$ cat src/rtl/shifter_seq.sv
// Multi-cycle operand-2 shifter: decodes the instruction class, then walks the
// working value STEP bit positions per clock until the count reaches zero.
//
// state | meaning
// ------+---------------------------------------------------------------
// IDLE  | waiting for Start; O/CarryOut hold the last result
// SHIFT | iterating; W/C/cnt updated each cycle, result published at cnt==0
// DONE  | one-cycle completion pulse, then back to IDLE
module shifter_seq #(
  parameter int WIDTH = 32,
  parameter int STEP  = 1
) (
  input  logic             Clk,
  input  logic             Reset,
  input  logic             Start,
  input  logic [31:0]      InstructionReg,
  input  logic [WIDTH-1:0] Rm,
  input  logic [WIDTH-1:0] Rs,
  input  logic             CarryIn,
  output logic [WIDTH-1:0] O,
  output logic             CarryOut,
  output logic             Busy,
  output logic             Done
);

  localparam int CW = $clog2(WIDTH + 2);

  typedef enum logic [1:0] {S_IDLE, S_SHIFT, S_DONE} state_t;
  typedef enum logic [1:0] {OP_LSL = 2'b00, OP_LSR = 2'b01, OP_ASR = 2'b10, OP_ROR = 2'b11} op_t;

  state_t state, state_nxt;
  op_t op, ld_op;
  logic [WIDTH-1:0] w, ld_w, sh_w, ror_w;
  logic c, ld_c, sh_c;
  logic [CW-1:0] cnt, ld_cnt, k;
  logic [WIDTH:0] lsl_ext, lsr_ext, asr_ext;

  logic [2:0] cls;
  logic       reg_form;
  logic [1:0] sh;
  logic [4:0] n;
  logic [3:0] rot;
  logic [7:0] amt;
  logic       unused_bits;

  assign cls      = InstructionReg[27:25];
  assign reg_form = InstructionReg[4];
  assign sh       = InstructionReg[6:5];
  assign n        = InstructionReg[11:7];
  assign rot      = InstructionReg[11:8];
  assign amt      = Rs[7:0];
  // Condition field and the upper register bits never affect the shift.
  assign unused_bits = ^{InstructionReg[31:28], Rs[WIDTH-1:8]};

  // Operand decode: initial working value, carry, count and operation.
  always_comb begin
    ld_w   = Rm;
    ld_c   = CarryIn;
    ld_cnt = '0;
    ld_op  = OP_LSL;
    case (cls)
      3'b001: begin
        ld_w   = {{(WIDTH-8){1'b0}}, InstructionReg[7:0]};
        ld_op  = OP_ROR;
        ld_cnt = {{(CW-5){1'b0}}, rot, 1'b0};
      end
      3'b000: begin
        ld_op = op_t'(sh);
        if (!reg_form) begin
          if (n != 5'd0) begin
            ld_cnt = {{(CW-5){1'b0}}, n};
          end else begin
            case (ld_op)
              OP_LSR, OP_ASR: ld_cnt = CW'(WIDTH);
              OP_ROR: begin
                // RRX: one-bit rotate through carry, finished at load.
                ld_w = {CarryIn, Rm[WIDTH-1:1]};
                ld_c = Rm[0];
              end
              default: ;
            endcase
          end
        end else if (amt != 8'd0) begin
          case (ld_op)
            OP_LSL, OP_LSR: ld_cnt = (int'(amt) > WIDTH + 1) ? CW'(WIDTH + 1) : CW'(amt);
            OP_ASR:         ld_cnt = (int'(amt) > WIDTH) ? CW'(WIDTH) : CW'(amt);
            default: begin
              ld_cnt = CW'(int'(amt) % WIDTH);
              // Rotate by a whole multiple of WIDTH: value unchanged, carry is the MSB.
              if ((int'(amt) % WIDTH) == 0) ld_c = Rm[WIDTH-1];
            end
          endcase
        end
      end
      3'b101: ld_w = {{(WIDTH-26){InstructionReg[23]}}, InstructionReg[23:0], 2'b00};
      default: ld_w = {{(WIDTH-12){1'b0}}, InstructionReg[11:0]};
    endcase
  end

  // One iteration of the shift: k positions, carry is the last bit shifted out.
  always_comb begin
    k       = (cnt < CW'(STEP)) ? cnt : CW'(STEP);
    lsl_ext = {1'b0, w} << k;
    lsr_ext = {w, 1'b0} >> k;
    asr_ext = $signed({w, 1'b0}) >>> k;
    ror_w   = (w >> k) | (w << (CW'(WIDTH) - k));
    sh_w    = w;
    sh_c    = c;
    case (op)
      OP_LSL: begin sh_w = lsl_ext[WIDTH-1:0]; sh_c = lsl_ext[WIDTH]; end
      OP_LSR: begin sh_w = lsr_ext[WIDTH:1];   sh_c = lsr_ext[0];     end
      OP_ASR: begin sh_w = asr_ext[WIDTH:1];   sh_c = asr_ext[0];     end
      default: begin sh_w = ror_w;             sh_c = ror_w[WIDTH-1]; end
    endcase
  end

  // State register.
  always_ff @(posedge Clk) begin
    if (!Reset) state <= S_IDLE;
    else        state <= state_nxt;
  end

  // Next-state logic; Start only matters in IDLE.
  always_comb begin
    state_nxt = state;
    case (state)
      S_IDLE:  if (Start) state_nxt = S_SHIFT;
      S_SHIFT: if (cnt == '0) state_nxt = S_DONE;
      S_DONE:  state_nxt = S_IDLE;
      default: state_nxt = S_IDLE;
    endcase
  end

  // Datapath: load on Start, iterate in SHIFT, publish result when the count runs out.
  always_ff @(posedge Clk) begin
    if (!Reset) begin
      w        <= '0;
      c        <= 1'b0;
      cnt      <= '0;
      op       <= OP_LSL;
      O        <= '0;
      CarryOut <= 1'b0;
    end else begin
      case (state)
        S_IDLE: begin
          if (Start) begin
            w   <= ld_w;
            c   <= ld_c;
            cnt <= ld_cnt;
            op  <= ld_op;
          end
        end
        S_SHIFT: begin
          if (cnt == '0) begin
            O        <= w;
            CarryOut <= c;
          end else begin
            w   <= sh_w;
            c   <= sh_c;
            cnt <= cnt - k;
          end
        end
        default: ;
      endcase
    end
  end

  assign Busy = (state == S_SHIFT);
  assign Done = (state == S_DONE);

endmodule

$ cat config.mk
export PLATFORM = ihp-sg13g2
export DESIGN_NAME = shifter_seq
export DESIGN_NICKNAME = d
export VERILOG_FILES = /design/src/rtl/shifter_seq.sv
export SDC_FILE = /design/constraint.sdc
export NUM_CORES = 1
export LEC_CHECK = 0
export ABC_AREA = 1
export CAP_MARGIN = 20
export CORE_MARGIN = 24
export CORE_UTILIZATION = 35
export CTS_CLUSTER_DIAMETER = 150
export DETAILED_ROUTE_END_ITERATION = 10
export DONT_BUFFER_PORTS = 1
export PLACE_DENSITY = 0.58
export SLEW_MARGIN = 10
export SYNTH_ARGS = -nofsm -noshare
export SYNTH_HDL_FRONTEND = slang
export SYNTH_SLANG_ARGS = --single-unit
$ cat constraint.sdc
create_clock -name Clk -period 3.75 [get_ports Clk]
set_clock_uncertainty 0.1 [all_clocks]
set_input_delay 0.375 -clock Clk [delete_from_list [all_inputs] [get_ports Clk]]
set_output_delay 0.375 -clock Clk [all_outputs]
set_load 0.1 [all_outputs]
# Word level (Yosys, flattened, before mapping)
# Index checks and enable logic that the tools add are counted.
# word_totals
reg_bits,76
n_memories,0
output_inout_bits,35
rom_bits,0
mem_bits_rw,0
wordCells,81
latch_bits,0
input_bits,100
# op_classes
multipliers,0
add_sub_neg,2
muxes,35
n_div,0
order_cmp,3
reduce_logical,16
n_bitwise,1
shifts,5
eq_ne,12
# op_table
cell,count
one-hot mux 32 bit (3 select lines),2
2-to-1 mux 32 bit,5
one-hot mux 32 bit (2 select lines),1
2-to-1 mux 6 bit,9
one-hot mux 6 bit (2 select lines),3
left shift 32 x 6 -> 33 bit,1
>> shifter 33 x 6 -> 33 bit,1
>>> shifter 33 x 6 -> 33 bit,1
logical NOT 32 bit,1
OR 32 bit,1
left shift 32 x 6 -> 32 bit,1
>> shifter 32 x 6 -> 32 bit,1
greater-than comparator 8 x 6 -> 1 bit (second input constant),2
2-to-1 mux 1 bit,9
== test 2 bit (second input constant),4
one-hot mux 2 bit (2 select lines),2
nonzero test 8 bit,1
== test 2 x 1 -> 1 bit (second input constant),3
logical NOT 2 bit,3
logical NOT 6 bit,1
less-than comparator 6 x 1 -> 1 bit (second input constant),1
AND reduction 2 bit,3
subtractor 6 bit,1
subtractor 6 bit (first input constant),1
13 further kinds,16

# Logic depth before layout (Yosys ltp)
# Gate-level depths: netlist of the first run.
# depth
depth_word,8
ltp_mapped,12
depth_no_buf,11

# Worst setup path before layout of the first run
# OpenSTA, ideal clock, no wires.
# synth_path
kind,input -> register
startpoint,input port InstructionReg[4]
endpoint,register w[1]
setup_time_ps,129
path_buffers,2
required_ps,3521
slack_ps,2339
path_stages,11
t_arrival_ps,1182
cell_sequence,buf_2 -> inv_2 -> nand2_1 -> nor2_1 -> nand2_2 -> buf_2 -> nand2_1 -> nand2_1 -> o21ai_1 -> nand2_1 -> o21ai_1
# synth_via
elab_chain_len,4
# synth_lines
element,line,text
start: declaration,16,"input logic [31:0] InstructionReg,"
2-to-1 mux 32 bit,69,if (!reg_form) begin
one-hot mux 32 bit (3 select lines),61,case (cls)
2-to-1 mux 32 bit,146,if (Start) begin
one-hot mux 32 bit (2 select lines),144,case (state)
end signal: assignment,147,w <= ld_w;
end signal: assignment,158,w <= sh_w;
end: declaration,33,"logic [WIDTH-1:0] w, ld_w, sh_w, ror_w;"
# No other way between the ends. The select of a mux whose other input is x is not followed.
# A chain may end at the register's enable or synchronous reset.

# Worst setup path in the final report of the first run
# layout_path
startpoint,register state[1]
endpoint,register c
# layout_via
elab_chain_len,3
elab_cells_between_ends,7
classes_between,eq/ne: 3; mux: 1; reduce/logical: 3
# layout_lines
element,line,text
start: declaration,31,"state_t state, state_nxt;"
start signal: assignment,120,else state <= state_nxt;
== test 2 x 1 -> 1 bit *,--,
net Busy,22,"output logic Busy,"
inequality test 2 bit (no line) or nonzero test 2 bit (tied branches),--,
AND reduction 3 bit (no line),--,
end signal: assignment,148,c <= ld_c;
end: declaration,34,"logic c, ld_c, sh_c;"
# The timed path passes the listed nets; every way through them passes the cells marked *.

==> impl_metrics.json, run 1 <==
{
  "synth_area_um2": 9200,
  "route.detailed.drc": 0,
  "synth_area_leaders": "dfrbpq_1 40%, nand2_1 15%, a21oi_1 9.4%",
  "p_leak_nw": 976,
  "diodes": 0,
  "critPathArrivalTime_ns": 2.07,
  "relSlewSlack_pct": 65.7,
  "path_clk_slew_ns": 0.03,
  "syn_inst": 748,
  "finalCritPeriodShare_pct": 53.4,
  "postCtsHoldBufs": 0,
  "crit_required_ns": 3.82,
  "synth.most_common_cell": "nand2_1",
  "fin_setup_tns_ns": 0,
  "crit_path_max_fanout": 8,
  "io_pins": 135,
  "setup_violations": 0,
  "die_x_um": 210,
  "p_per_area_nw_per_um2": 265,
  "worstMarginPinSlew_ns": 0.859,
  "clk_latency_ns": 0.31,
  "gp_congestion": 0.544,
  "ys_dominant_reg_cell": "dfrbpq_1",
  "worst_setup_path_end_kind": "flop",
  "seq_area_frac_synth_pct": 40.5,
  "cts_resized": 0,
  "cts_max_path_buffers": 2,
  "grt_pass1_vias": 5216,
  "core_area_um2": 25700,
  "rows": 42,
  "fin_hold_ws_ns": 0.0748,
  "finalHoldViolCount": 0,
  "nNetsFinal": 945,
  "drive_above_1_share_pct": 3.42,
  "yosysUniqueCellTypes": 27,
  "taps": 0,
  "status": "complete, but fails checks",
  "die_height_um": 210,
  "drv_fanout": 1,
  "violations": "max-fanout violations",
  "htree_num_levels": 4,
  "wl_mm": 23.4,
  "criticalPathCategory": "flop to flop",
  "initial_core_util_pct": 35.8,
  "ctsRootBufferMaster": "buf_8",
  "vias": 4942,
  "grtUsageTotal_pct": 7.20,
  "cts_tree": "done",
  "synth_area_per_cell_um2": 12.3,
  "first_iter_violations": 215,
  "dp_hpwl_mm": 19.0,
  "drv_cap": 0,
  "period_minus_slack_ns": 2.00,
  "yosysWarnings": 1,
  "fmax_mhz": 500,
  "grt_max_degree": 42,
  "synth_common_cells": "194 x nand2_1, 95 x a21oi_1, 91 x o21ai_1",
  "grt_pass1_wl_mm": 36.0,
  "ant_nets": 0,
  "wire_per_inst_um": 27.6,
  "port_buffers": 0,
  "viasPerCell": 5.83,
  "area_growth_pct": 13.8,
  "cts_buffers": 17,
  "first_pass_iters": 5,
  "yosys.area.top_type": "dfrbpq_1",
  "slew_viol_final": 0,
  "cts_setup_buffers": 0,
  "ir_drop_mv": 28.8,
  "hp-class": "input pin to flop",
  "grt_overflow": 0,
  "ys_ff_latch": 76,
  "synth_top_area_share_pct": 40.5,
  "rsz0062_at_grt": "no",
  "cp-start-kind": "flop",
  "dieArea_um2": 44100,
  "antenna_found_initial": 0,
  "numClockSinks": 76
}
-- state kept, by name, indices dropped and copies added (netlist names) --
signal	cells
O	32
CarryOut	1
w	32
c	1
state	2
cnt	6
op	2
-- logic make-up after synthesis --
group,Yosys count,share of synthesized area (%)
compound gates,210,21.3
flops,76,40.5
buf+inv,109,8.17
mux,1,0.197
simple gates,350,29.7
other cells,1,0.0789
xor+xnor,1,0.158
-- layer usage --
metal	share of wire, %	up-vias	wire, µm	GRT usage, %
Metal2	48	2233	11100	16.0
Metal1	-	2640	-	-
Metal5	0.030	-	7	0
Metal3	51	67	11900	13.0
Metal4	1.6	2	374	0
-- cell type report --
type / instances / area [µm²]
tie: 76 / 552
clock inverter: 4 / 21.8
fill: 1710 / 15200
sequential: 76 / 3720
clock buffer: 17 / 749
inverter: 64 / 357
timing repair buffer: 48 / 348
multi-input combinational: 562 / 4720
-- critical path, cell delays in order, from the launching register on --
cell      delay (ns)
dfrbpq_1        0.17
inv_1           0.05
nand2_1         0.14
inv_2           0.11
buf_1           0.47
buf_1           0.28
nor2_1          0.15
inv_1           0.09
nor2_1          0.05
nor2_1          0.11
nand2_1         0.13
nand2_1         0.05
-- power breakdown --
group / internal [W] / switching, W / total (W)
clock: 0.000641 / 0.000278 / 0.000920
sequential: 0.00125 / 0.000201 / 0.00145
combinational: 0.000124 / 0.000283 / 0.000407
-- metrics by stage --
step                std cells  util [%]  setup slack, ns  area (µm²)  power, W
floorplan                 823         -             2.34        9740   0.00175
global placement          826      37.8             1.74        9700   0.00187
detailed placement        826      37.8             1.76        9700   0.00187
CTS                       847      40.8             1.74       10500   0.00280
global route              847      40.8             1.60       10500   0.00290
finish                    847      40.8             1.75       10500   0.00278
-- worst paths after layout --
path	from	to	slack [ns]	cells past startpoint
min reg2reg	w[20]	w[20]	0.20	2
min	Reset	O[19]	0.07	2
max reg2reg	state[1]	c	1.75	11
max	state[1]	c	1.75	11
-- layout by cell type (no fill, tap or decap), drive strengths merged --
cell	n
a22oi	22
nand2b	25
nor2b	6
nand2	198
a221oi	2
inv	68
nor2	71
a21oi	95
tiehi	76
dfrbpq	76
buf	65
nand4	3
nand3	26
nor4	1
xnor2	1
and2	5
nor3	14
o21ai	91
mux2	1
nand3b	1
(Power assumes the default switching activity.)
==> inputs of run 2 (changes only) <==
ABC_AREA = 0   (was 1)
PLACE_DENSITY = 0.6   (was 0.58)
clock period = 1.8 ns   (was 3.75 ns; I/O delays follow)
==> impl_metrics.json, run 2 <==
{
  "cts_max_path_buffers": 2,
  "layout.cells.most_common_list": "88 x buf_1, 76 x dfrbpq_1, 76 x tiehi, 64 x a21oi_1, 64 x mux2_1",
  "seqPwrFrac_pct": 46.7,
  "numClockSinks": 76,
  "criticalPathCategory": "flop to flop",
  "yosys.area.top_type": "dfrbpq_1",
  "drv_fanout": 1,
  "placed_area_um2": 9910,
  "worstMarginPinSlew_ns": 0.457,
  "dr_wl_metal4_mm": 1.03,
  "dp_hpwl_mm": 18.8,
  "grt_overflow": 0,
  "cts_buffers": 17,
  "initial_core_util_pct": 35.7,
  "violations": "max-fanout violations",
  "r2r_slack_ns": 0.21,
  "status": "complete, but fails checks",
  "wl_metal3_mm": 11.6,
  "route.detailed.drc": 0,
  "p_leak_nw": 966,
  "hp-start": "InstructionReg[4]",
  "gp_congestion": 0.566,
  "grt_pass1_vias": 4922,
  "min_to": "cnt[3]",
  "crit_path_max_fanout": 8,
  "seq_area_frac_synth_pct": 40.6,
  "synth.most_common_cell": "dfrbpq_1",
  "regArea_um2": 3720,
  "crit_required_ns": 1.87,
  "slew_viol_final": 0,
  "relSlewSlack_pct": 81.8,
  "synth_top_area_share_pct": 40.6,
  "antenna_found_initial": 0,
  "pwr-share-clk_pct": 33.2,
  "post-route-worst-setup-slack_ns": 0.210,
  "sw_frac_of_total_pct": 24.3,
  "post-place-ws_ns": 0.147,
  "path_clk_slew_ns": 0.03,
  "fin_util_pct": 43.4,
  "grtUsageTotal_pct": 7.04,
  "synth_area_per_cell_um2": 15.4,
  "die_x_um": 210,
  "fmax_mhz": 629,
  "numPlacedInstances": 705,
  "ys_ff_latch": 76,
  "final_common_cell": "buf_1",
  "dieArea_um2": 44000,
  "io_pins": 135,
  "wl_mm": 23.7,
  "finalCritPeriodShare_pct": 88.4,
  "grt_max_degree": 48,
  "first_iter_violations": 362,
  "reg2reg_from": "cnt[0]",
  "clk_latency_ns": 0.29,
  "p_comb_share_pct": 20.1,
  "instances_no_fill": 758,
  "fin_setup_tns_ns": 0,
  "p_per_area_nw_per_um2": 513,
  "area_growth_pct": 21.4,
  "first_pass_iters": 5,
  "cts_resized": 0,
  "cts_tree": "done",
  "htree_num_levels": 4,
  "fill_cells": 1577,
  "worst_setup_path_end_kind": "flop",
  "yosysWarnings": 1,
  "yosysUniqueCellTypes": 33,
  "p_int_w": 0.00432,
  "cp-start-kind": "flop",
  "syn_inst": 596,
  "reg.largest.list": "O: 32 flops, w: 32 flops, cnt: 6 flops",
  "wire_per_inst_um": 31.2,
  "synth_area_um2": 9170,
  "viasPerCell": 6.49,
  "core_area_um2": 25700,
  "fin_area_um2": 11100,
  "rsz0062_at_grt": "no",
  "drv_cap": 0,
  "grt_pass1_wl_mm": 35.3,
  "die_height_um": 210,
  "critPathArrivalTime_ns": 1.66,
  "ctsRootBufferMaster": "buf_8",
  "top_layer": "Metal4",
  "rr_worst_depth": 7,
  "period_minus_slack_ns": 1.59,
  "vias": 4920,
  "setup_violations": 0,
  "nNetsFinal": 856,
  "p_sw_w": 0.00139,
  "port_buffers": 0,
  "ir_drop_mv": 10.9,
  "rr_endpoint": "O[15]",
  "synth_area_leaders": "dfrbpq_1 41%, mux2_1 13%, a21oi_1 6.3%",
  "finalHoldViolCount": 0,
  "drive_above_1_share_pct": 4.62,
  "diodes": 0,
  "wl_metal2_mm": 11.1,
  "taps": 0,
  "rows": 42,
  "ys_dominant_reg_cell": "dfrbpq_1",
  "hold_path_depth": 3,
  "multi_input_area_um2": 4870,
  "synth_common_cells": "76 x dfrbpq_1, 64 x a21oi_1, 64 x mux2_1",
  "hp-class": "input pin to flop",
  "ant_nets": 0
}
## run 2: through the flow
stage / power [W] / hold slack (ns)
floorplan: 0.00352 / 0.162
global placement: 0.00374 / 0.187
detailed placement: 0.00377 / 0.192
CTS: 0.00573 / 0.00169
global route: 0.00592 / 0.0152
finish: 0.00571 / 0.0168
## run 2: power by group through the flow
| stage | registers, W | logic (W) | clock network, W |
|---|---|---|---|
| finish | 0.00267 | 0.00115 | 0.00190 |
| global route | 0.00269 | 0.00125 | 0.00199 |
| floorplan | 0.00273 | 0.000791 | 0 |
| CTS | 0.00267 | 0.00113 | 0.00193 |
| detailed placement | 0.00269 | 0.00108 | 0 |
| global placement | 0.00268 | 0.00106 | 0 |
## run 2: final cells by class
type	count	area share (%)
sequential	76	33.4
tie	76	4.95
clock inverter	4	0.196
multi-input combinational	450	43.7
inverter	12	0.587
clock buffer	17	6.73
timing repair buffer	123	10.3
## run 2: cells by family (layout without fill, tap and decap cells)
| family | Yosys count | in the layout | synth area share, % |
|---|---|---|---|
| compound gates | 178 | 178 | 19.5 |
| xor+xnor | 3 | 3 | 0.475 |
| buf+inv | 69 | 156 | 6.21 |
| flops | 76 | 76 | 40.6 |
| mux | 64 | 64 | 12.7 |
| other cells | 1 | 76 | 0.0792 |
| simple gates | 205 | 205 | 20.5 |
## run 2: worst max-delay path: stages (launching register included)
cell,delay (ns)
dfrbpq_1,0.23
nor4_2,0.28
and2_1,0.15
buf_2,0.14
buf_2,0.16
buf_1,0.18
nand3_1,0.13
a21oi_1,0.09
## run 2: routing by layer
metal | vias up | global-route usage [%]
Metal4 | 0 | 0.226
Metal5 | - | 0
Metal2 | 2274 | 16.1
Metal3 | 169 | 12.2
Metal1 | 2477 | -
## run 2: repair_timing
item,CTS,global route
hold buffers,24,0
setup endpoints to repair,0,0
hold endpoints to repair,49,0
setup buffers,0,0
## run 2: worst max path at each step
stage	slack (ns)	cells after the start	endpoint	start
final	0.21	7	O[15]	cnt[0]
after floorplan	0.25	7	CarryOut	state[1]
after global placement	0.21	6	w[1]	InstructionReg[11]
after global routing	0.11	7	O[15]	cnt[0]
after detailed placement	0.15	6	w[1]	InstructionReg[11]
after CTS	0.22	7	O[15]	cnt[0]
==> inputs of run 3 (changes only) <==
PLACE_DENSITY = 0.58   (was 0.6)
clock period = 1.85 ns   (was 1.8 ns; I/O delays follow)
==> impl_metrics.json, run 3 (synthesis gave the netlist of run 2 again) <==
{
  "fin_setup_tns_ns": 0,
  "wire_per_inst_um": 31.7,
  "ir_drop_mv": 5.39,
  "final_common_cell": "buf_1",
  "status": "complete, but fails checks",
  "dieArea_um2": 44000,
  "io_pins": 135,
  "hp-class": "input pin to flop",
  "p_comb_share_pct": 19.7,
  "period_minus_slack_ns": 1.78,
  "viasPerCell": 6.53,
  "sw_frac_of_total_pct": 24.5,
  "first_pass_iters": 4,
  "die_height_um": 210,
  "grtUsageTotal_pct": 7.21,
  "grt_max_degree": 47,
  "critical_path.cell_chain": "nor4_2 -> nand3_1 -> and2_1 -> buf_1 -> o21ai_1 -> a21oi_1 -> dlygate4sd3_1",
  "violations": "max-fanout violations",
  "rr_worst_depth": 7,
  "p_int_w": 0.00421,
  "relSlewSlack_pct": 80.2,
  "reg2reg_from": "cnt[0]",
  "reg.largest.list": "O: 32 flops, w: 32 flops, cnt: 6 flops",
  "placed_area_um2": 9830,
  "rows": 42,
  "crit_start": "cnt[0]",
  "seqPwrFrac_pct": 47.0,
  "htree_num_levels": 4,
  "setup_violations": 0,
  "vias": 4987,
  "worstMarginPinSlew_ns": 0.496,
  "fill_cells": 1581,
  "die_x_um": 210,
  "drv_fanout": 1,
  "cts_buffers": 17,
  "initial_core_util_pct": 35.7,
  "dp_hpwl_mm": 18.7,
  "ctsRootBufferMaster": "buf_8",
  "worst_setup_path_end_kind": "flop",
  "finalCritPeriodShare_pct": 96.1,
  "cts_tree": "done",
  "area_growth_pct": 22.7,
  "port_buffers": 0,
  "worst_path_max_delay_cell": "dlygate4sd3_1",
  "core_area_um2": 25700,
  "fin_area_um2": 11300,
  "antenna_found_initial": 0,
  "hold_path_depth": 2,
  "wl_mm": 24.2,
  "taps": 0,
  "r2r_slack_ns": 0.07,
  "fmax_mhz": 562,
  "grt_overflow": 0,
  "critPathArrivalTime_ns": 1.87,
  "diodes": 0,
  "cp-start-kind": "flop",
  "cts_max_path_buffers": 2,
  "critPathMaxStageDelay_ns": 0.38,
  "route.detailed.drc": 0,
  "path_clk_slew_ns": 0.03,
  "hp-start": "InstructionReg[1]",
  "ant_nets": 0,
  "rsz0062_at_grt": "no",
  "finalHoldViolCount": 0,
  "criticalPathCategory": "flop to flop",
  "min_to": "w[1]",
  "pwr-share-clk_pct": 33.3,
  "layout.cells.most_common_list": "89 x buf_1, 76 x dfrbpq_1, 76 x tiehi, 64 x a21oi_1, 64 x mux2_1",
  "crit_required_ns": 1.94,
  "drive_above_1_share_pct": 3.93,
  "grt_pass1_wl_mm": 36.1,
  "nNetsFinal": 862,
  "grt_pass1_vias": 5122,
  "first_iter_violations": 349,
  "gp_congestion": 0.566,
  "p_per_area_nw_per_um2": 496,
  "crit_path_max_fanout": 8,
  "numClockSinks": 76,
  "p_sw_w": 0.00137,
  "clk_latency_ns": 0.31,
  "p_leak_nw": 959,
  "slew_viol_final": 0,
  "drv_cap": 0,
  "rr_endpoint": "cnt[3]"
}
==> run 3: cell count changes in the layout (fill, tap and decap cells not counted) <==
cell	previous run	this run
buf_2	7	5
nor4_2	2	3
dlygate4sd3_1	24	35
buf_4	4	0
nor4_1	4	3
buf_1	88	89
==> run 3: per-stage QoR <==
step                      hold WS, ns  power (W)  std cells  setup WS [ns]  utilization, %
after CTS                     0.00129    0.00558        743         0.0142            42.8
after global placement          0.187    0.00363        698          0.267            38.3
final                          0.0332    0.00558        764         0.0720            43.8
after global routing          0.00245    0.00582        764         0.0117            43.8
after floorplan                 0.162    0.00342        671          0.304               -
after detailed placement        0.191    0.00365        698          0.233            38.3
==> run 3: routing by layer <==
| metal | wire [µm] | share of wire, % | track usage [%] |
|---|---|---|---|
| Metal4 | 970 | 4.0 | 0.315 |
| Metal2 | 11500 | 48 | 16.5 |
| Metal5 | 0 | 0 | 0 |
| Metal3 | 11700 | 48 | 12.4 |
==> run 3: final cells by class <==
class	instances	area, µm²	share of cell area [%]
Inverter	12	65.3	0.580
Clock buffer	17	749	6.66
Sequential cell	76	3720	33.1
Multi-Input combinational cell	450	4880	43.4
Tie cell	76	552	4.90
Clock inverter	4	21.8	0.193
Timing Repair Buffer	129	1260	11.2
==> run 3: how the worst max path moves through the flow <==
stage                     endpoint  depth (start not counted)
after floorplan           CarryOut                          7
after global placement        w[2]                          7
after detailed placement      w[5]                          7
after CTS                   cnt[3]                          7
after global routing        cnt[3]                          7
final                       cnt[3]                          7
==> run 3: what timing repair did <==
action                                 in CTS  in global routing
setup endpoints to repair                   0                  2
endpoints found under the hold margin      48                  7
gates resized for setup                     0                  1
hold buffers                               24                 11
setup buffers                               0                  3
==> run 3: critical path, delay by kind of cell, from the launching register on <==
kind | cells | cell delay [ns]
flops | 1 | 0.23
buf+inv | 2 | 0.56
simple gates | 3 | 0.62
compound gates | 2 | 0.17
==> run 3: power by group through the flow <==
| stage | registers (W) | logic, W | clock network, W |
|---|---|---|---|
| finish | 0.00262 | 0.00110 | 0.00186 |
| global route | 0.00264 | 0.00121 | 0.00197 |
| CTS | 0.00262 | 0.00106 | 0.00189 |
| detailed placement | 0.00264 | 0.00101 | 0 |
| global placement | 0.00264 | 0.000987 | 0 |
| floorplan | 0.00265 | 0.000770 | 0 |
